File: src/rtl/vend_controller.sv
// Vending transaction sequencer: credit accumulation, select/cancel/timeout arbitration,
// and req/ack handshakes to the dispense mechanism and the nickel change hopper.
module vend_controller #(
    parameter int unsigned PRICE      = 50,
    parameter int unsigned MAX_CREDIT = 150,
    parameter int unsigned TIMEOUT    = 1000
) (
    input  logic       clk,
    input  logic       rst,
    input  logic       coin_valid,
    input  logic [1:0] coin_type,
    input  logic       sel_valid,
    input  logic       cancel,
    input  logic       vend_done,
    input  logic       chg_ack,
    output logic       coin_accept,
    output logic       coin_reject,
    output logic       sel_nack,
    output logic       vend_req,
    output logic       chg_req,
    output logic [7:0] credit
);

    localparam int unsigned CW = $clog2(TIMEOUT);

    typedef enum logic [1:0] {StIdle, StCredit, StVend, StChange} state_e;

    state_e        state_q, state_d;
    logic [7:0]    credit_q, credit_d;
    logic [CW-1:0] tmo_q, tmo_d;
    logic          coin_reject_q, coin_reject_d;
    logic          sel_nack_q, sel_nack_d;
    logic          vend_req_q, vend_req_d;
    logic          chg_req_q, chg_req_d;
    logic [8:0]    coin_val;
    logic [8:0]    coin_sum;
    logic          coin_fits;
    logic          any_event;

    always_comb begin
        unique case (coin_type)
            2'b00:   coin_val = 9'd5;
            2'b01:   coin_val = 9'd10;
            2'b10:   coin_val = 9'd25;
            default: coin_val = 9'd100;
        endcase
    end

    // Nine bits wide so an over-ceiling coin can never wrap into range.
    assign coin_sum  = {1'b0, credit_q} + coin_val;
    assign coin_fits = coin_sum <= 9'(MAX_CREDIT);
    assign any_event = coin_valid | sel_valid | cancel;

    always_comb begin
        state_d       = state_q;
        credit_d      = credit_q;
        tmo_d         = '0;
        coin_reject_d = 1'b0;
        sel_nack_d    = 1'b0;
        unique case (state_q)
            StIdle: begin
                sel_nack_d = sel_valid;
                if (coin_valid) begin
                    if (coin_fits) begin
                        credit_d = coin_sum[7:0];
                        state_d  = StCredit;
                    end else begin
                        coin_reject_d = 1'b1;
                    end
                end
            end
            StCredit: begin
                if (cancel) begin
                    state_d       = StChange;
                    coin_reject_d = coin_valid;
                end else if (sel_valid && credit_q >= 8'(PRICE)) begin
                    credit_d      = credit_q - 8'(PRICE);
                    state_d       = StVend;
                    coin_reject_d = coin_valid;
                end else begin
                    sel_nack_d = sel_valid;
                    if (coin_valid) begin
                        if (coin_fits) credit_d = coin_sum[7:0];
                        else           coin_reject_d = 1'b1;
                    end
                    // Any front-end activity restarts the idle window.
                    if (!any_event) begin
                        if (tmo_q == CW'(TIMEOUT - 1)) state_d = StChange;
                        else                           tmo_d   = tmo_q + 1'b1;
                    end
                end
            end
            StVend: begin
                coin_reject_d = coin_valid;
                sel_nack_d    = sel_valid;
                if (vend_done) state_d = (credit_q != 8'd0) ? StChange : StIdle;
            end
            default: begin
                coin_reject_d = coin_valid;
                sel_nack_d    = sel_valid;
                if (chg_req_q && chg_ack) credit_d = credit_q - 8'd5;
                if (credit_d == 8'd0) state_d = StIdle;
            end
        endcase
        vend_req_d = (state_d == StVend);
        chg_req_d  = (state_d == StChange) && (credit_d != 8'd0);
    end

    always_ff @(posedge clk) begin
        if (rst) begin
            state_q       <= StIdle;
            credit_q      <= 8'd0;
            tmo_q         <= '0;
            coin_reject_q <= 1'b0;
            sel_nack_q    <= 1'b0;
            vend_req_q    <= 1'b0;
            chg_req_q     <= 1'b0;
        end else begin
            state_q       <= state_d;
            credit_q      <= credit_d;
            tmo_q         <= tmo_d;
            coin_reject_q <= coin_reject_d;
            sel_nack_q    <= sel_nack_d;
            vend_req_q    <= vend_req_d;
            chg_req_q     <= chg_req_d;
        end
    end

    assign coin_accept = (state_q == StIdle) || (state_q == StCredit);
    assign coin_reject = coin_reject_q;
    assign sel_nack    = sel_nack_q;
    assign vend_req    = vend_req_q;
    assign chg_req     = chg_req_q;
    assign credit      = credit_q;

endmodule

File: config.mk
export PLATFORM = asap7
export DESIGN_NAME = vend_controller
export DESIGN_NICKNAME = d
export VERILOG_FILES = /design/src/rtl/vend_controller.sv
export SDC_FILE = /design/constraint.sdc
export NUM_CORES = 1
export LEC_CHECK = 0
export ABC_AREA = 1
export BUFFER_PORTS_ARGS = -buffer_cell BUFx4_ASAP7_75t_R
export CAP_MARGIN = 20
export CORE_MARGIN = 2.5
export CORE_UTILIZATION = 60
export CORNER = TC
export DETAILED_ROUTE_END_ITERATION = 7
export PLACE_DENSITY = 0.82
export SETUP_SLACK_MARGIN = 10.0
export SYNTH_ARGS = -nofsm -noshare
export SYNTH_HDL_FRONTEND = slang
export SYNTH_SLANG_ARGS = --single-unit
export TNS_END_PERCENT = 1
File: constraint.sdc
# times in ps, capacitances in fF
create_clock -name clk -period 520 [get_ports clk]
set_input_delay 78 -clock clk [delete_from_list [all_inputs] [get_ports clk]]
set_output_delay 78 -clock clk [all_outputs]
set_load 1 [all_outputs]
File: asap7_excerpts/config.mk
# Excerpt of asap7/config.mk
# The design's config.mk overrides what is set with ?=.
export DONT_USE_CELLS          = *x1p*_ASAP7* *xp*_ASAP7*
export DONT_USE_CELLS          += SDF* ICG*
export MIN_ROUTING_LAYER       ?= M2
export MIN_CLK_ROUTING_LAYER   ?= M4
export MAX_ROUTING_LAYER       ?= M7
File: asap7_excerpts/tech.lef
# Excerpt of asap7/lef/asap7_tech_1x_201209.lef
LAYER M1
  TYPE ROUTING ;
  DIRECTION VERTICAL ;
  PITCH 0.036 ;
  WIDTH 0.018 ;
END M1
LAYER M2
  TYPE ROUTING ;
  DIRECTION HORIZONTAL ;
  WIDTH 0.018 ;
  PITCH 0.045 0.036 ;
END M2
LAYER M3
  TYPE ROUTING ;
  DIRECTION VERTICAL ;
  PITCH 0.036 ;
  WIDTH 0.018 ;
END M3
LAYER M4
  TYPE ROUTING ;
  DIRECTION HORIZONTAL ;
  PITCH 0.048 ;
  WIDTH 0.024 ;
END M4
LAYER M5
  TYPE ROUTING ;
  DIRECTION VERTICAL ;
  PITCH 0.048 ;
  WIDTH 0.024 ;
END M5
LAYER M6
  TYPE ROUTING ;
  DIRECTION HORIZONTAL ;
  PITCH 0.064 ;
  WIDTH 0.032 ;
END M6
LAYER M7
  TYPE ROUTING ;
  DIRECTION VERTICAL ;
  PITCH 0.064 ;
  WIDTH 0.032 ;
  TYPE ROUTING ;
  DIRECTION VERTICAL ;
END M7
# Excerpt of asap7/lef/asap7sc7p5t_28_R_1x_220121a.lef
SITE asap7sc7p5t
  CLASS CORE ;
  SIZE 0.054 BY 0.270 ;
END asap7sc7p5t
File: asap7_excerpts/setRC.tcl
# Excerpt of asap7/setRC.tcl
# kohm/um and fF/um, for estimates until the routed wires are extracted.
set_layer_rc -layer M2 -resistance 4.62311E-02 -capacitance 1.84542E-01
set_layer_rc -layer M3 -resistance 3.63251E-02 -capacitance 1.53955E-01
set_layer_rc -layer M4 -resistance 2.03083E-02 -capacitance 1.89434E-01
set_layer_rc -layer M5 -resistance 1.93005E-02 -capacitance 1.71593E-01
set_layer_rc -layer M6 -resistance 1.18619E-02 -capacitance 1.76146E-01
set_layer_rc -layer M7 -resistance 1.25311E-02 -capacitance 1.47030E-01
set_wire_rc -signal -resistance 3.23151E-02 -capacitance 1.73323E-01
set_wire_rc -clock -resistance 5.13971E-02 -capacitance 1.44549E-01
File: asap7_excerpts/cells.lib
/* Excerpt of the cell library that the flow read, with its values unchanged. It holds, for a
   selection of cell families, the type with the most instances after synthesis of the first run. It
   also covers part of the worst setup path after layout of the first run. Delay tables are given
   for some arcs of that path, cut to the rows and columns near its slews and loads. Of an arc's
   conditions, only those that set its delay on the path are kept. All files have the units and
   conditions of the first. Other cells, attributes and tables are omitted. */
/* asap7/lib/NLDM/asap7sc7p5t_AO_RVT_TT_nldm_211120.lib.gz */
library (asap7sc7p5t_AO_RVT_TT_nldm_211120) {
  delay_model : table_lookup;
  capacitive_load_unit (1,ff);
  leakage_power_unit : "1pW";
  time_unit : "1ps";
  voltage_unit : "1V";
  input_threshold_pct_fall : 50;
  input_threshold_pct_rise : 50;
  nom_temperature : 25;
  nom_voltage : 0.7;
  output_threshold_pct_fall : 50;
  output_threshold_pct_rise : 50;
  slew_lower_threshold_pct_fall : 10;
  slew_lower_threshold_pct_rise : 10;
  slew_upper_threshold_pct_fall : 90;
  slew_upper_threshold_pct_rise : 90;
  operating_conditions (PVT_0P7V_25C) {
    process : 1;
    temperature : 25;
    voltage : 0.7;
  }
  lu_table_template (delay_template_7x7_x1) {
    variable_1 : input_net_transition;
    variable_2 : total_output_net_capacitance;
  }
  cell (AO21x1_ASAP7_75t_R) {
    area : 0.08748;
    pin (Y) {
      direction : output;
      function : "(A1 * A2) + (B)";
      timing () {
        related_pin : "B";
        timing_sense : positive_unate;
        timing_type : combinational;
        when : "(!A1 * A2)";
        cell_fall (delay_template_7x7_x1) {
          index_1 ("20, 40, 80");
          index_2 ("0.72, 1.44");
          values ( \
            "24.6174, 27.6486", \
            "28.9417, 32.0751", \
            "35.149, 38.4277" \
          );
        }
      }
    }
    pin (A1) {
      direction : input;
      capacitance : 0.556025;
    }
    pin (A2) {
      direction : input;
      capacitance : 0.57002;
    }
    pin (B) {
      direction : input;
      capacitance : 0.570737;
    }
  }
  cell (AOI21x1_ASAP7_75t_R) {
    area : 0.11664;
    leakage_power () {
      value : 126.959;
    }
    pin (Y) {
      direction : output;
      function : "(!A1 * !B) + (!A2 * !B)";
    }
    pin (A1) {
      direction : input;
      capacitance : 1.11252;
    }
    pin (A2) {
      direction : input;
      capacitance : 0.963289;
    }
    pin (B) {
      direction : input;
      capacitance : 1.13437;
    }
  }
}
/* asap7/lib/NLDM/asap7sc7p5t_INVBUF_RVT_TT_nldm_220122.lib.gz */
library (asap7sc7p5t_INVBUF_RVT_TT_nldm_211120) {
  lu_table_template (delay_template_7x7_x1) {
    variable_1 : input_net_transition;
    variable_2 : total_output_net_capacitance;
  }
  cell (INVx1_ASAP7_75t_R) {
    area : 0.04374;
    leakage_power () {
      value : 51.1588;
    }
    pin (Y) {
      direction : output;
      function : "!A";
      timing () {
        related_pin : "A";
        timing_sense : negative_unate;
        timing_type : combinational;
        cell_fall (delay_template_7x7_x1) {
          index_1 ("20, 40, 80");
          index_2 ("0.72, 1.44, 2.88");
          values ( \
            "10.1061, 13.3743, 18.4017", \
            "13.269, 17.8226, 24.5832", \
            "17.3575, 23.7179, 33.1966" \
          );
        }
      }
    }
    pin (A) {
      direction : input;
      capacitance : 0.619928;
    }
  }
}
/* asap7/lib/NLDM/asap7sc7p5t_OA_RVT_TT_nldm_211120.lib.gz */
library (asap7sc7p5t_OA_RVT_TT_nldm_211120) {
  lu_table_template (delay_template_7x7_x1) {
    variable_1 : input_net_transition;
    variable_2 : total_output_net_capacitance;
  }
  cell (OAI21x1_ASAP7_75t_R) {
    area : 0.11664;
    pin (Y) {
      direction : output;
      function : "(!A1 * !A2) + (!B)";
      timing () {
        related_pin : "B";
        timing_sense : negative_unate;
        timing_type : combinational;
        when : "(!A1 * A2)";
        cell_fall (delay_template_7x7_x1) {
          index_1 ("5, 10, 20, 40");
          index_2 ("0.72, 1.44");
          values ( \
            "8.22744, 10.3949", \
            "9.81541, 11.8825", \
            "12.418, 15.0063", \
            "15.9785, 19.4435" \
          );
        }
      }
    }
    pin (A1) {
      direction : input;
      capacitance : 1.1124;
    }
    pin (A2) {
      direction : input;
      capacitance : 0.952497;
    }
    pin (B) {
      direction : input;
      capacitance : 1.25069;
    }
  }
}
/* asap7/lib/NLDM/asap7sc7p5t_SEQ_RVT_TT_nldm_220123.lib */
library (asap7sc7p5t_SEQ_RVT_TT_nldm_220123) {
  cell (DFFHQNx1_ASAP7_75t_R) {
    area : 0.2916;
    leakage_power () {
      value : 229.737;
    }
    pin (QN) {
      direction : output;
      function : "IQN";
    }
    pin (CLK) {
      direction : input;
      capacitance : 0.474736;
    }
    pin (D) {
      direction : input;
      capacitance : 0.558822;
    }
    ff (IQN,IQNN) {
      clocked_on : "CLK";
      next_state : "!D";
    }
  }
}
/* asap7/lib/NLDM/asap7sc7p5t_SIMPLE_RVT_TT_nldm_211120.lib.gz */
library (asap7sc7p5t_SIMPLE_RVT_TT_nldm_211120) {
  lu_table_template (delay_template_7x7_x1) {
    variable_1 : input_net_transition;
    variable_2 : total_output_net_capacitance;
  }
  cell (FAx1_ASAP7_75t_R) {
    area : 0.20412;
    pin (CON) {
      direction : output;
      function : "(!A * !B) + (!A * !CI) + (!B * !CI)";
    }
    pin (SN) {
      direction : output;
      function : "(A * B * !CI) + (A * !B * CI) + (!A * B * CI) + (!A * !B * !CI)";
      timing () {
        related_pin : "CON";
        timing_sense : negative_unate;
        timing_type : combinational_rise;
        when : "(!A * !B * CI)";
        cell_rise (delay_template_7x7_x1) {
          index_1 ("40, 80, 160");
          index_2 ("0.72, 1.44");
          values ( \
            "21.7195, 27.3014", \
            "28.6751, 36.5068", \
            "38.0815, 48.506" \
          );
        }
      }
    }
    pin (A) {
      direction : input;
      capacitance : 1.82696;
    }
    pin (B) {
      direction : input;
      capacitance : 1.99671;
    }
    pin (CI) {
      direction : input;
      capacitance : 1.49446;
    }
  }
  cell (NAND2x1_ASAP7_75t_R) {
    area : 0.08748;
    leakage_power () {
      value : 91.2355;
    }
    pin (Y) {
      direction : output;
      function : "(!A) + (!B)";
      timing () {
        related_pin : "B";
        timing_sense : negative_unate;
        timing_type : combinational;
        cell_fall (delay_template_7x7_x1) {
          index_1 ("10, 20");
          index_2 ("0.72, 1.44, 2.88");
          values ( \
            "8.14373, 10.2745, 14.4145", \
            "10.2158, 13.1088, 17.7457" \
          );
        }
      }
    }
    pin (A) {
      direction : input;
      capacitance : 0.990183;
    }
    pin (B) {
      direction : input;
      capacitance : 0.990331;
    }
  }
  cell (NOR2x1_ASAP7_75t_R) {
    area : 0.08748;
    leakage_power () {
      value : 82.0628;
    }
    pin (Y) {
      direction : output;
      function : "(!A * !B)";
      timing () {
        related_pin : "B";
        timing_sense : negative_unate;
        timing_type : combinational;
        cell_fall (delay_template_7x7_x1) {
          index_1 ("20, 40, 80");
          index_2 ("0.72, 1.44");
          values ( \
            "11.6821, 14.8341", \
            "15.2783, 19.5744", \
            "20.1884, 25.9605" \
          );
        }
      }
    }
    pin (A) {
      direction : input;
      capacitance : 1.00136;
    }
    pin (B) {
      direction : input;
      capacitance : 1.01718;
    }
  }
}
Word level (Yosys, flattened, before mapping)
Index checks and enable logic that the tools add are counted.

storage, ports and cells
  bits in registers = 24
  latch bits = 0
  memory bits (writable) = 0
  bits in read-only memories = 0
  input bits = 9
  output and inout port bits = 13
  word-level logic and storage cells = 60
  memories = 0

operators by class
  add/sub/neg operators = 4
  multiply operators = 0
  div/mod/pow operators = 0
  order comparisons = 2
  eq/ne operators = 7
  shift-type cells = 0
  mux-type cells = 26
  bitwise gates (word level) = 3
  reductions and logical operators = 11

operator list
  kind                                                                count
  two-way mux 8 bit                                                   6
  case mux 8 bit (3 select lines)                                     1
  case mux 7 bit (3 select lines)                                     1
  two-way mux 2 bit                                                   9
  nonzero test 8 bit                                                  2
  adder 10 x 1 -> 10 bit (second input constant)                      1
  equality test 10 bit (second input constant)                        1
  adder 8 x 9 -> 9 bit                                                1
  less-or-equal comparator 9 x 8 -> 1 bit (second input constant)     1
  equality test 2 bit (second input constant)                         4
  greater-or-equal comparator 8 x 6 -> 1 bit (second input constant)  1
  zero test 8 bit                                                     1
  subtractor 8 x 3 -> 8 bit (second input constant)                   1
  subtractor 8 x 6 -> 8 bit (second input constant)                   1
  two-way mux 1 bit                                                   7
  case mux 2 bit (3 select lines)                                     1
  OR reduction 6 bit                                                  1
  equality test 2 x 1 -> 1 bit (second input constant)                2
  zero test 2 bit                                                     2
  logical AND 1 bit                                                   3
  OR reduction 3 bit                                                  1
  OR 1 bit                                                            2
  case mux 1 bit (2 select lines)                                     1
  logical OR 1 bit                                                    1
  NOT 1 bit                                                           1

Depth between registers and ports, before layout
Gate-level depths: netlist of the first run.

  word-level depth = 11
  gate-level depth with buffers = 21

Least setup slack after synthesis of the first run
No wires, ideal clock.

  kind = input-to-reg
  start = input coin_type[0]
  end = register chg_req_q, in the netlist chg_req
  data arrival time = 439.6 ps
  slack = 59.8 ps
  stages on the path = 21
  buffers on the path = 1
  cell sequence = BUFx6f -> INVx3 -> NAND2x1 -> AOI21x1 -> INVx1 -> FAx1 -> INVx1 -> AO21x1 -> AOI21x1 -> INVx1 -> NAND2x1 -> OAI21x1 -> NAND2x1 -> OAI21x1 -> NAND3x2 -> NOR2x1 -> OAI21x1 -> NAND2x1 -> NAND2x1 -> NOR2x1 -> AOI21x1

on the way
  longest elaborated chain between the ends = 11
  elaborated cells on any way between the ends = 17
  classes of those cells = 1 x add/sub; 1 x order compare; 3 x eq/ne; 9 x mux; 3 x reduce/logical

RTL lines
  element                                      RTL line  RTL
  start, declared                              11        input logic [1:0] coin_type,
  equality test 2 bit (tied with other cells)  41        unique case (coin_type)
  case mux 7 bit (3 select lines) (*)          41
  adder 8 x 9 -> 9 bit (*)                     50        assign coin_sum = {1'b0, credit_q} + coin_val;
  less-or-equal comparator 9 x 8 -> 1 bit      51        assign coin_fits = coin_sum <= 9'(MAX_CREDIT);
  two-way mux 8 bit                            64, 83
  two-way mux 8 bit                            82        if (coin_valid) begin
  two-way mux 8 bit                            76        end else if (sel_valid && credit_q >= 8'(PRICE)) begin
  two-way mux 8 bit                            73        if (cancel) begin
  case mux 8 bit (3 select lines)              60        unique case (state_q)
  nonzero test 8 bit                           106       chg_req_d = (state_d == StChange) && (credit_d != 8'd0);
  logical AND 1 bit (*)                        106
  end signal, assigned                         125       chg_req_q <= chg_req_d;
  end, declared                                34        logic chg_req_q, chg_req_d;

Mark *: on every way between the ends. The rest lies on a longest branch, timed or not.
A chain may end at the register's enable or synchronous reset.

Worst setup path after layout of the first run
  start = register credit_q[0], in the netlist credit[0]
  end = register chg_req_q, in the netlist chg_req

on the way
  longest elaborated chain between the ends = 9
  elaborated cells on any way between the ends = 26
  classes of those cells = 3 x add/sub; 2 x order compare; 1 x eq/ne; 15 x mux; 5 x reduce/logical

RTL lines
  element                                  RTL line  RTL
  start, declared                          29        logic [7:0] credit_q, credit_d;
  start signal, assigned                   120       credit_q <= credit_d;
  adder 8 x 9 -> 9 bit                     50
  less-or-equal comparator 9 x 8 -> 1 bit  51
  two-way mux 8 bit                        64, 83
  two-way mux 8 bit                        82
  two-way mux 8 bit                        76
  two-way mux 8 bit                        73
  case mux 8 bit (3 select lines)          60
  nonzero test 8 bit                       106
  logical AND 1 bit (*)                    106

Mark *: on every way between the ends. The rest lies on a longest branch, timed or not. The select of a mux whose other input is x is not followed.

Use of the excerpt's cells after synthesis of the first run
instances and area
  cell type         count  area of all instances (um2)
  NAND2x1           47     4.112
  INVx1             44     1.925
  NOR2x1            27     2.362
  DFFHQNx1          24     6.998
  AOI21x1           24     2.799
  AO21x1            16     1.400
  OAI21x1           13     1.516
  FAx1              1      0.204
  other types (28)  111    12.276
  all cells         307    33.592

Slew, load and delay along the final worst setup path of the first run
With extracted wires. A load is pins plus wire; the timer also models wire resistance, so a delay can differ from the table's value at that load.

start of the path
  kind = reg-to-reg
  launch clock arrival = 51.9 ps

arc by arc
  cell type  pins     transitions  wire delay to the input (ps)  slew at the input (ps)  load (fF)  cell delay (ps)
  DFFHQNx1   CLK->QN  rise->rise   0.0                           43.9                    2.62       69.3
  INVx3      A->Y     rise->fall   0.2                           35.3                    2.74       13.3
  NAND2x1    A->Y     fall->rise   0.2                           14.6                    1.02       15.0
  AOI21x1    A2->Y    rise->fall   0.1                           16.6                    1.73       13.4
  INVx1      A->Y     fall->rise   0.1                           18.4                    1.59       15.3
  FAx1       CI->CON  rise->fall   0.1                           18.7                    1.89       25.4
  FAx1       CON->SN  fall->rise   0.0                           46.1                    0.68       22.4
  INVx1      A->Y     rise->fall   0.0                           44.3                    1.95       20.9
  AO21x1     B->Y     fall->fall   0.1                           24.0                    1.23       27.6
  AOI21x1    B->Y     fall->rise   0.1                           13.6                    1.82       17.3
  INVx1      A->Y     rise->fall   0.0                           23.6                    1.03       12.1
  NAND2x1    A->Y     fall->rise   0.1                           12.9                    1.34       15.8
  OAI21x1    B->Y     rise->fall   0.1                           19.1                    1.16       13.7
  NAND2x1    B->Y     fall->rise   0.1                           14.9                    1.17       13.7
  OAI21x1    A1->Y    rise->fall   0.1                           17.1                    2.76       16.3
  NAND3x2    A->Y     fall->rise   0.2                           25.0                    9.20       32.8
  NOR2x1     B->Y     rise->fall   1.0                           57.4                    1.30       21.3
  OAI21x1    A1->Y    fall->rise   0.2                           22.3                    1.06       17.0
  NAND2x1    B->Y     rise->fall   0.1                           19.5                    2.17       15.3
  NAND2x1    A->Y     fall->rise   0.1                           19.1                    1.36       18.1
  NOR2x1     B->Y     rise->fall   0.2                           20.2                    1.11       13.4
  AOI21x1    A2->Y    fall->rise   0.1                           16.3                    0.62       12.8

end of the path
  data arrival time = 497.1 ps
  data required time = 562.9 ps
  slack = 65.8 ps

==> results of run 1 <==
[layout make-up]
class | instances | area share
Multi-Input combinational cell | 220 | 0.629
Sequential cell | 24 | 0.190
Inverter | 53 | 0.0682
Timing Repair Buffer | 23 | 0.0631
Tap cell | 52 | 0.0413
Clock buffer | 3 | 0.00595
Clock inverter | 1 | 0.00198
[metrics by stage]
step,hold slack (ps),cells,util
after floorplan,60.9,307,-
after global placement,62.5,372,0.702
after detailed placement,63.3,372,0.702
after CTS,45.6,376,0.708
after global routing,43.6,376,0.708
final,46.1,376,0.708
[placed cells by master, fill, tap and decap left out, types with 2 or more instances in the layout]
master     n
NAND2x1   47
INVx1     44
NOR2x1    27
AOI21x1   24
DFFHQNx1  24
BUFx4     21
AND3x1    19
AND2x2    17
AO21x1    16
OAI21x1   13
XOR2x2    12
OA21x2    11
OR3x1      7
NAND3x1    6
INVx3      5
INVx2      5
OA211x2    3
BUFx2      3
AND5x1     2
AOI221x1   2
BUFx3      2
[layer usage]
layer,up-vias,GRT usage,share of wire
M1,1019,-,-
M5,0,0.00771,0.021
M2,1353,0.116,0.40
M7,-,0,0
M6,0,0,0
M4,14,0.0198,0.091
M3,108,0.104,0.48
[path summary, 6_finish.rpt]
| check | startpoint | endpoint | cells past startpoint |
|---|---|---|---|
| min | sel_valid | sel_nack | 2 |
| min reg2reg | tmo_q[9] | tmo_q[9] | 1 |
| max reg2reg | credit[0] | chg_req | 20 |
| max | credit[0] | chg_req | 20 |
[critical path: stages (launching register included)]
cell and delay, ps:
DFFHQNx1 69, INVx3 13, NAND2x1 15, AOI21x1 13
INVx1 15, FAx1 48, INVx1 21, AO21x1 28
AOI21x1 17, INVx1 12, NAND2x1 16, OAI21x1 14
NAND2x1 14, OAI21x1 16, NAND3x2 33, NOR2x1 21
OAI21x1 17, NAND2x1 15, NAND2x1 18, NOR2x1 13
AOI21x1 13
[cells by family after synthesis]
kind of cell | share of synthesized area
XOR/XNOR | 0.0673
AND/OR/NAND/NOR | 0.371
flip-flops | 0.208
AO/OA/AOI/OAI | 0.244
buffers and inverters | 0.103
adder cells (fa/ha/maj) | 0.00608
[power by group through the flow]
| stage | clock network, W | registers (W) | logic [W] |
|---|---|---|---|
| after floorplan | 0 | 0.0000885 | 0.000287 |
| after global placement | 0 | 0.000103 | 0.000314 |
| after detailed placement | 0 | 0.000103 | 0.000316 |
| after CTS | 0.0000247 | 0.0000998 | 0.000317 |
| after global routing | 0.0000261 | 0.000101 | 0.000331 |
| final | 0.0000248 | 0.000100 | 0.000316 |
[registers in the layout, indices dropped and copies added (netlist names)]
register     flops
coin_reject      1
tmo_q           10
state_q          2
credit           8
sel_nack         1
chg_req          1
vend_req         1
==> flow_summary.ini, run 1 <==
[setup_path]
r2r_setup_slack_ps = 66
crit_path_max_fanout = 8
arrival_ps = 497
crit_required_ps = 563
cp-end-kind = register
cp-start-kind = register
path_class = register to register

[grt]
grt_util_all_layers = 0.0516
grt_overflow_total = 0
grt_pass1_vias = 2310
grt_max_degree = 15
grt_pass1_wl_um = 1050

[synthesis]
syn_nets = 317
ys_seq_area_frac = 0.208
synthArstFlopShare = 0
synth_area_leader_cell = DFFHQNx1
yosysWarnings = 1
synthFlopType = DFFHQNx1
synth.distinct_cells = 36
synth_top_area_frac = 0.208
postSynthAreaPerCell_um2 = 0.109
synth_common_cells = NAND2x1, INVx1, NOR2x1
syn_inst = 307
ys_ff_latch = 24
synth_area_um2 = 33.6
ys_top_cells_by_area = DFFHQNx1, NAND2x1, AOI21x1
synth_most_common_cell = NAND2x1

[route]
wl_um = 656
wl_m4_um = 60
wl_per_cell_um = 1.74
drtIter0Drc = 35
dr_wl_m3_um = 316
ant_nets = 0
via_per_inst = 6.63
firstDrtPassIters = 2
vias = 2494
drc = 0
drt-m2-wl_um = 264

[die]
dieWidth_um = 12.5
rows = 26
die_h_um = 12.5
dieArea_um2 = 156
coreArea_um2 = 51.9
io_pins = 22
initial_utilization = 0.647

[power_and_ir_drop]
power_frac_comb = 0.717
p_total_w = 0.000441
p_int_w = 0.000223
switching_share = 0.495
pwr-share-seq = 0.227
pwr-share-clk = 0.056
p_per_area_nw_per_um2 = 12000
p_switching_w = 0.000218
ir_worst_vdd_uv = 3110
leakage_nw = 30.9

[timing]
slew_viol_final = 0
hold_viol = 0
timing.final.crit_share = 0.874
setup_slack_ps = 65.8
setup_viol = 0
period_minus_slack_ps = 454
skew_ps = 5.08
clock.fmax_mhz = 2200
rsz0062_at_grt = no
tightest_slew_ps = 92.9
slew_headroom = 0.710
tns_ps = 0

[placed_design]
port-buffer-count = 21
place_hpwl_um = 555
gp_congestion = 0.533
dp_slack_ps = 18.8
dpl_cell_area_um2 = 36.5

[clocking]
cts_root_buf = BUFx2
hold_buffers = 0
cts_repair_resize_count = 0
clockBufferDepth = 2
cts_made_buffers = 3
clk-insertion-delay-late_ps = 52
clkTransAtPathRegs_ps = 44
htree_levels = 1
clock_sinks = 24
cts_tree = built
cts_setup_buffers = 0

[layout]
areaGrowthSynthToFinish_pct = 9.42
fin_nets = 335
final_area_um2 = 36.8
fillers = 308
drive_above_1_share = 0.259
diodes = 0
multiInputGateArea_um2 = 23.1
seq_area_um2 = 7.00

[flow_run]
drv_cap = 0

[status]
status = finished clean

[worst_hold_path]
hp-class = input port to register
Power figures use the tool's default switching activity.
==> run 2: changes to the inputs <==
--- a/config.mk
+++ b/config.mk
@@ -8,6 +8,7 @@
 export ABC_AREA = 1
 export BUFFER_PORTS_ARGS = -buffer_cell BUFx4_ASAP7_75t_R
 export CAP_MARGIN = 20
+export CORE_ASPECT_RATIO = 1.4
 export CORE_MARGIN = 2.5
 export CORE_UTILIZATION = 60
 export CORNER = TC
==> run 2 against run 1 <==
Clock power down 8.9%. Design area up 0.75%. Global-route usage grew 0.14 points. Wire length rose by 3.5%. Via count shrank 2.2%. Critical path depth stayed put. Clock skew rose by 0.27 ps. Cell count up 2.9%. Sequential power about the same. Power is essentially flat. Register-to-register slack worse by 3 ps. Hold slack better by 2.1 ps. Largest cell class unchanged. Largest power group unchanged.
==> flow_summary.ini, run 2 (synthesis gave the netlist of run 1 again) <==
[layout]
largest_reg_flops = 10
layout_common_cells = NAND2x1, INVx1, NOR2x1
regMostFlops = tmo_q
fin_cells = 387
areaGrowthSynthToFinish_pct = 10.2
drive_above_1_share = 0.257
fin_nets = 335
fillers = 326
final_common_cell = NAND2x1
utilization = 0.684
diodes = 0

[timing]
tns_ps = 0
slew_headroom = 0.711
slew_viol_final = 0
clock.fmax_mhz = 2190
skew_ps = 5.35
timing.final.crit_share = 0.880
hold_viol = 0
period_minus_slack_ps = 457
rsz0062_at_grt = no
setup_viol = 0
hold_slack_ps = 48.2
tightest_slew_ps = 92.6
setup_slack_ps = 62.6

[die]
initial_utilization = 0.621
rows = 32
coreArea_um2 = 54.1
io_pins = 22
dieWidth_um = 11.3
dieArea_um2 = 157
die_h_um = 13.9

[grt]
grt_pass1_vias = 2389
grt_overflow_total = 0
grt_util_all_layers = 0.0530
grt_pass1_wl_um = 1090
grt_max_degree = 13

[setup_path]
path_buf_inv = 4
cpMostUsedCell = NAND2x1
crit_required_ps = 560
crit_path_max_fanout = 8
slowest_delay_ps = 68
timing.rr.start = credit[0]
cp-start-kind = register
path_class = register to register
crit_family = simple AND/OR/NAND/NOR gates
arrival_ps = 497
crit_start = credit[0]
cp-end-kind = register
slowest_stage = DFFHQNx1
path_cells = INVx3 -> NAND2x1 -> AOI21x1 -> INVx1 -> FAx1 -> INVx1 -> AO21x1 -> AOI21x1 -> INVx1 -> NAND2x1 -> OAI21x1 -> NAND2x1 -> OAI21x1 -> NAND3x2 -> NOR2x1 -> OAI21x1 -> NAND2x1 -> NAND2x1 -> NOR2x1 -> AOI21x1

[clocking]
clock_sinks = 24
cts_repair_resize_count = 0
cts_made_buffers = 3
cts_setup_buffers = 0
cts_root_buf = BUFx2
cts_tree = built
htree_levels = 1
hold_buffers = 0
clk-insertion-delay-late_ps = 50
clkTransAtPathRegs_ps = 42
clockBufferDepth = 2

[placed_design]
placedCellCount = 384
port-buffer-count = 21
place_hpwl_um = 568
dp_slack_ps = 15.2
gp_congestion = 0.546

[route]
ant_nets = 0
drt-m2-wl_um = 219
via_per_inst = 6.30
drtIter0Drc = 67
wl_um = 679
drc = 0
wl_m4_um = 42
wl_per_cell_um = 1.75
firstDrtPassIters = 4
dr_wl_m3_um = 403
vias = 2438

[worst_hold_path]
hp-class = input port to register
hp-start = rst

[power_and_ir_drop]
p_per_area_nw_per_um2 = 11900
ir_worst_vdd_uv = 1930
leakage_nw = 30.8

[flow_run]
drv_cap = 0

[status]
status = finished clean
==> run 2: cell count changes in the layout (fill, tap and decap cells not counted) <==
cell | before | now
INVx3 | 5 | 4
==> run 2: per-layer routing <==
metal  part of all wire  up-vias  global-route usage
M1                    -     1018                   -
M2                 0.32     1315              0.0952
M3                 0.59       87               0.131
M4                0.062       18              0.0130
M5                0.021        0              0.0110
M6                    0        0                   0
M7                    0        -                   0
==> run 2: report_power, final <==
group / internal (W) / leakage (nW) / switching, W
Sequential: 0.0000775 / 5.33 / 0.0000223
Combinational: 0.000138 / 25.2 / 0.000180
Clock: 0.00000607 / 0.205 / 0.0000165
==> run 2: area by class of cell <==
cell class	count	area, um2	area share
clock buffer	3	0.219	0.00591
inverter	53	2.51	0.0677
multi-input combinational	220	23.1	0.624
sequential	24	7.00	0.189
tap	64	1.87	0.0504
timing repair buffer	23	2.32	0.0626
==> run 2: per-stage QoR <==
step,instance area (um2),total power (W)
CTS,37.0,0.000441
global route,37.0,0.000459
global placement,36.8,0.000418
detailed placement,36.8,0.000420
floorplan,33.6,0.000375
finish,37.0,0.000441
==> run 2: final timing paths <==
path | to | slack, ps | cells past startpoint
worst min register to register | tmo_q[9] | 62 | 1
worst max-delay path | chg_req | 63 | 20
worst max register to register | chg_req | 63 | 20
worst min-delay path | credit[7] | 48 | 2
==> run 2: worst register-to-register path, stage by stage, from the launching register on <==
cell      delay (ps)
DFFHQNx1          68
INVx3             14
NAND2x1           16
AOI21x1           14
INVx1             16
FAx1              49
INVx1             21
AO21x1            28
AOI21x1           18
INVx1             12
NAND2x1           16
OAI21x1           15
NAND2x1           15
OAI21x1           16
NAND3x2           33
NOR2x1            22
OAI21x1           17
NAND2x1           15
NAND2x1           18
NOR2x1            14
AOI21x1           13
==> run 3: changes to the inputs <==
--- a/config.mk
+++ b/config.mk
@@ -10,10 +10,11 @@
 export CAP_MARGIN = 20
 export CORE_ASPECT_RATIO = 1.4
 export CORE_MARGIN = 2.5
-export CORE_UTILIZATION = 60
+export CORE_UTILIZATION = 55
 export CORNER = TC
+export CTS_BUF_LIST = BUFx2_ASAP7_75t_R BUFx4_ASAP7_75t_R BUFx8_ASAP7_75t_R
 export DETAILED_ROUTE_END_ITERATION = 7
-export PLACE_DENSITY = 0.82
+export PLACE_DENSITY = 0.76
 export SETUP_SLACK_MARGIN = 10.0
 export SYNTH_ARGS = -nofsm -noshare
 export SYNTH_HDL_FRONTEND = slang
==> run 3 against run 2 <==
Via count rose by 2.9%. Register-to-register slack got worse by 2 ps. Global-route usage fell by 0.18 points. Non-clock buffer count did not move. Critical path type unchanged. Largest cell class unchanged.
==> flow_summary.ini, run 3 (synthesis gave the netlist of run 1 again) <==
[route]
vias = 2509
dr_wl_m3_um = 375
via_per_inst = 6.43
drtIter0Drc = 30
wl_um = 680
drt-m2-wl_um = 224
wl_per_cell_um = 1.74
firstDrtPassIters = 4
drc = 0
ant_nets = 0
wl_m4_um = 44

[power_and_ir_drop]
p_int_w = 0.000228
p_switching_w = 0.000219
ir_worst_vdd_uv = 2540
power_frac_comb = 0.711
pwr-share-seq = 0.224
pwr-share-clk = 0.065
leakage_nw = 31.0
switching_share = 0.490
p_per_area_nw_per_um2 = 12000

[grt]
grt_pass1_wl_um = 1120
grt_overflow_total = 0
grt_max_degree = 14
grt_util_all_layers = 0.0512
grt_pass1_vias = 2438

[layout]
fin_cells = 390
areaGrowthSynthToFinish_pct = 10.9
layout_common_cells = NAND2x1, INVx1, NOR2x1
regMostFlops = tmo_q
fin_nets = 335
diodes = 0
drive_above_1_share = 0.259
final_common_cell = NAND2x1
largest_reg_flops = 10
fillers = 331

[die]
dieWidth_um = 11.6
coreArea_um2 = 58.2
io_pins = 22
dieArea_um2 = 165
die_h_um = 14.2
initial_utilization = 0.577
rows = 33

[timing]
slew_viol_final = 0
slew_headroom = 0.706
hold_viol = 0
hold_slack_ps = 48.0
tns_ps = 0
clock.fmax_mhz = 2180
timing.final.crit_share = 0.883
tightest_slew_ps = 93.9
period_minus_slack_ps = 459
rsz0062_at_grt = no
skew_ps = 4.86
setup_viol = 0

[clocking]
cts_root_buf = BUFx2
clock_sinks = 24
clkTransAtPathRegs_ps = 42
cts_repair_resize_count = 0
clockBufferDepth = 2
cts_tree = built
htree_levels = 1
cts_setup_buffers = 0
cts_made_buffers = 3
hold_buffers = 0
clk-insertion-delay-late_ps = 50

[setup_path]
path_class = register to register
timing.rr.end = chg_req
crit_path_max_fanout = 8
r2r_setup_slack_ps = 61
path_cells = INVx3 -> NAND2x1 -> AOI21x1 -> INVx1 -> FAx1 -> INVx1 -> AO21x1 -> AOI21x1 -> INVx1 -> NAND2x1 -> OAI21x1 -> NAND2x1 -> OAI21x1 -> NAND3x2 -> NOR2x1 -> OAI21x1 -> NAND2x1 -> NAND2x1 -> NOR2x1 -> AOI21x1
cpMostUsedCell = NAND2x1
path_buf_inv = 4
rr_worst_depth = 20
slowest_stage = DFFHQNx1
slowest_delay_ps = 68
crit_required_ps = 557
crit_family = simple AND/OR/NAND/NOR gates
cp-end-kind = register
path_depth = 20
arrival_ps = 496
cp-start-kind = register
timing.rr.start = credit[0]

[flow_run]
drv_cap = 0

[placed_design]
placedCellCount = 386
gp_congestion = 0.567
place_hpwl_um = 579
port-buffer-count = 21

[worst_hold_path]
holdPathEnd = credit[7]
hp-start = rst
hp-class = input port to register
holdPathStages = 2

[status]
status = finished clean
## run 3: worst max-delay path by stage
stage,startpoint,end,slack (ps)
4_1_cts,credit[0],chg_req,63
6_report,credit[0],chg_req,61
3_5_place_dp,coin_type[0],chg_req,17
3_3_place_gp,coin_type[0],chg_req,22
5_1_grt,credit[0],chg_req,35
2_1_floorplan,coin_type[0],chg_req,60
## run 3: power by group through the flow
| stage | logic [W] | clock network, W | registers (W) |
|---|---|---|---|
| 5_1_grt | 0.000335 | 0.0000314 | 0.000101 |
| 6_report | 0.000318 | 0.0000291 | 0.000100 |
| 3_5_place_dp | 0.000318 | 0 | 0.000103 |
| 3_3_place_gp | 0.000317 | 0 | 0.000103 |
| 4_1_cts | 0.000319 | 0.0000296 | 0.000100 |
| 2_1_floorplan | 0.000287 | 0 | 0.0000885 |
## run 3: worst reg2reg max path, stage by stage (launching register included)
cell and delay, ps:
DFFHQNx1 68, INVx3 13, NAND2x1 16, AOI21x1 14, INVx1 16, FAx1 48
INVx1 21, AO21x1 27, AOI21x1 18, INVx1 13, NAND2x1 16, OAI21x1 14
NAND2x1 15, OAI21x1 17, NAND3x2 33, NOR2x1 21, OAI21x1 17, NAND2x1 15
NAND2x1 18, NOR2x1 13, AOI21x1 13
## run 3: final cells by class
type	count	area (um2)	share of cell area
clock buffers	4	0.394	0.0106
multi-input cells	220	23.1	0.621
well taps	66	1.92	0.0516
repair buffers	23	2.32	0.0622
flip-flops and latches	24	7.00	0.188
inverters	53	2.51	0.0673
## run 3: layer usage
metal,track usage,part of all wire
M2,0.0913,0.33
M3,0.123,0.55
M4,0.0127,0.065
M5,0.0177,0.053
M6,0,0
M7,0,0
## run 3: through the flow
stage / setup slack [ps] / area [um2] / utilization / power (W)
finish: 60.8 / 37.3 / 0.640 / 0.000448
global route: 35.2 / 37.3 / 0.640 / 0.000468
CTS: 63.0 / 37.3 / 0.640 / 0.000449
detailed placement: 17.5 / 36.9 / 0.633 / 0.000421
global placement: 22.1 / 36.9 / 0.633 / 0.000420
floorplan: 59.8 / 33.6 / - / 0.000375
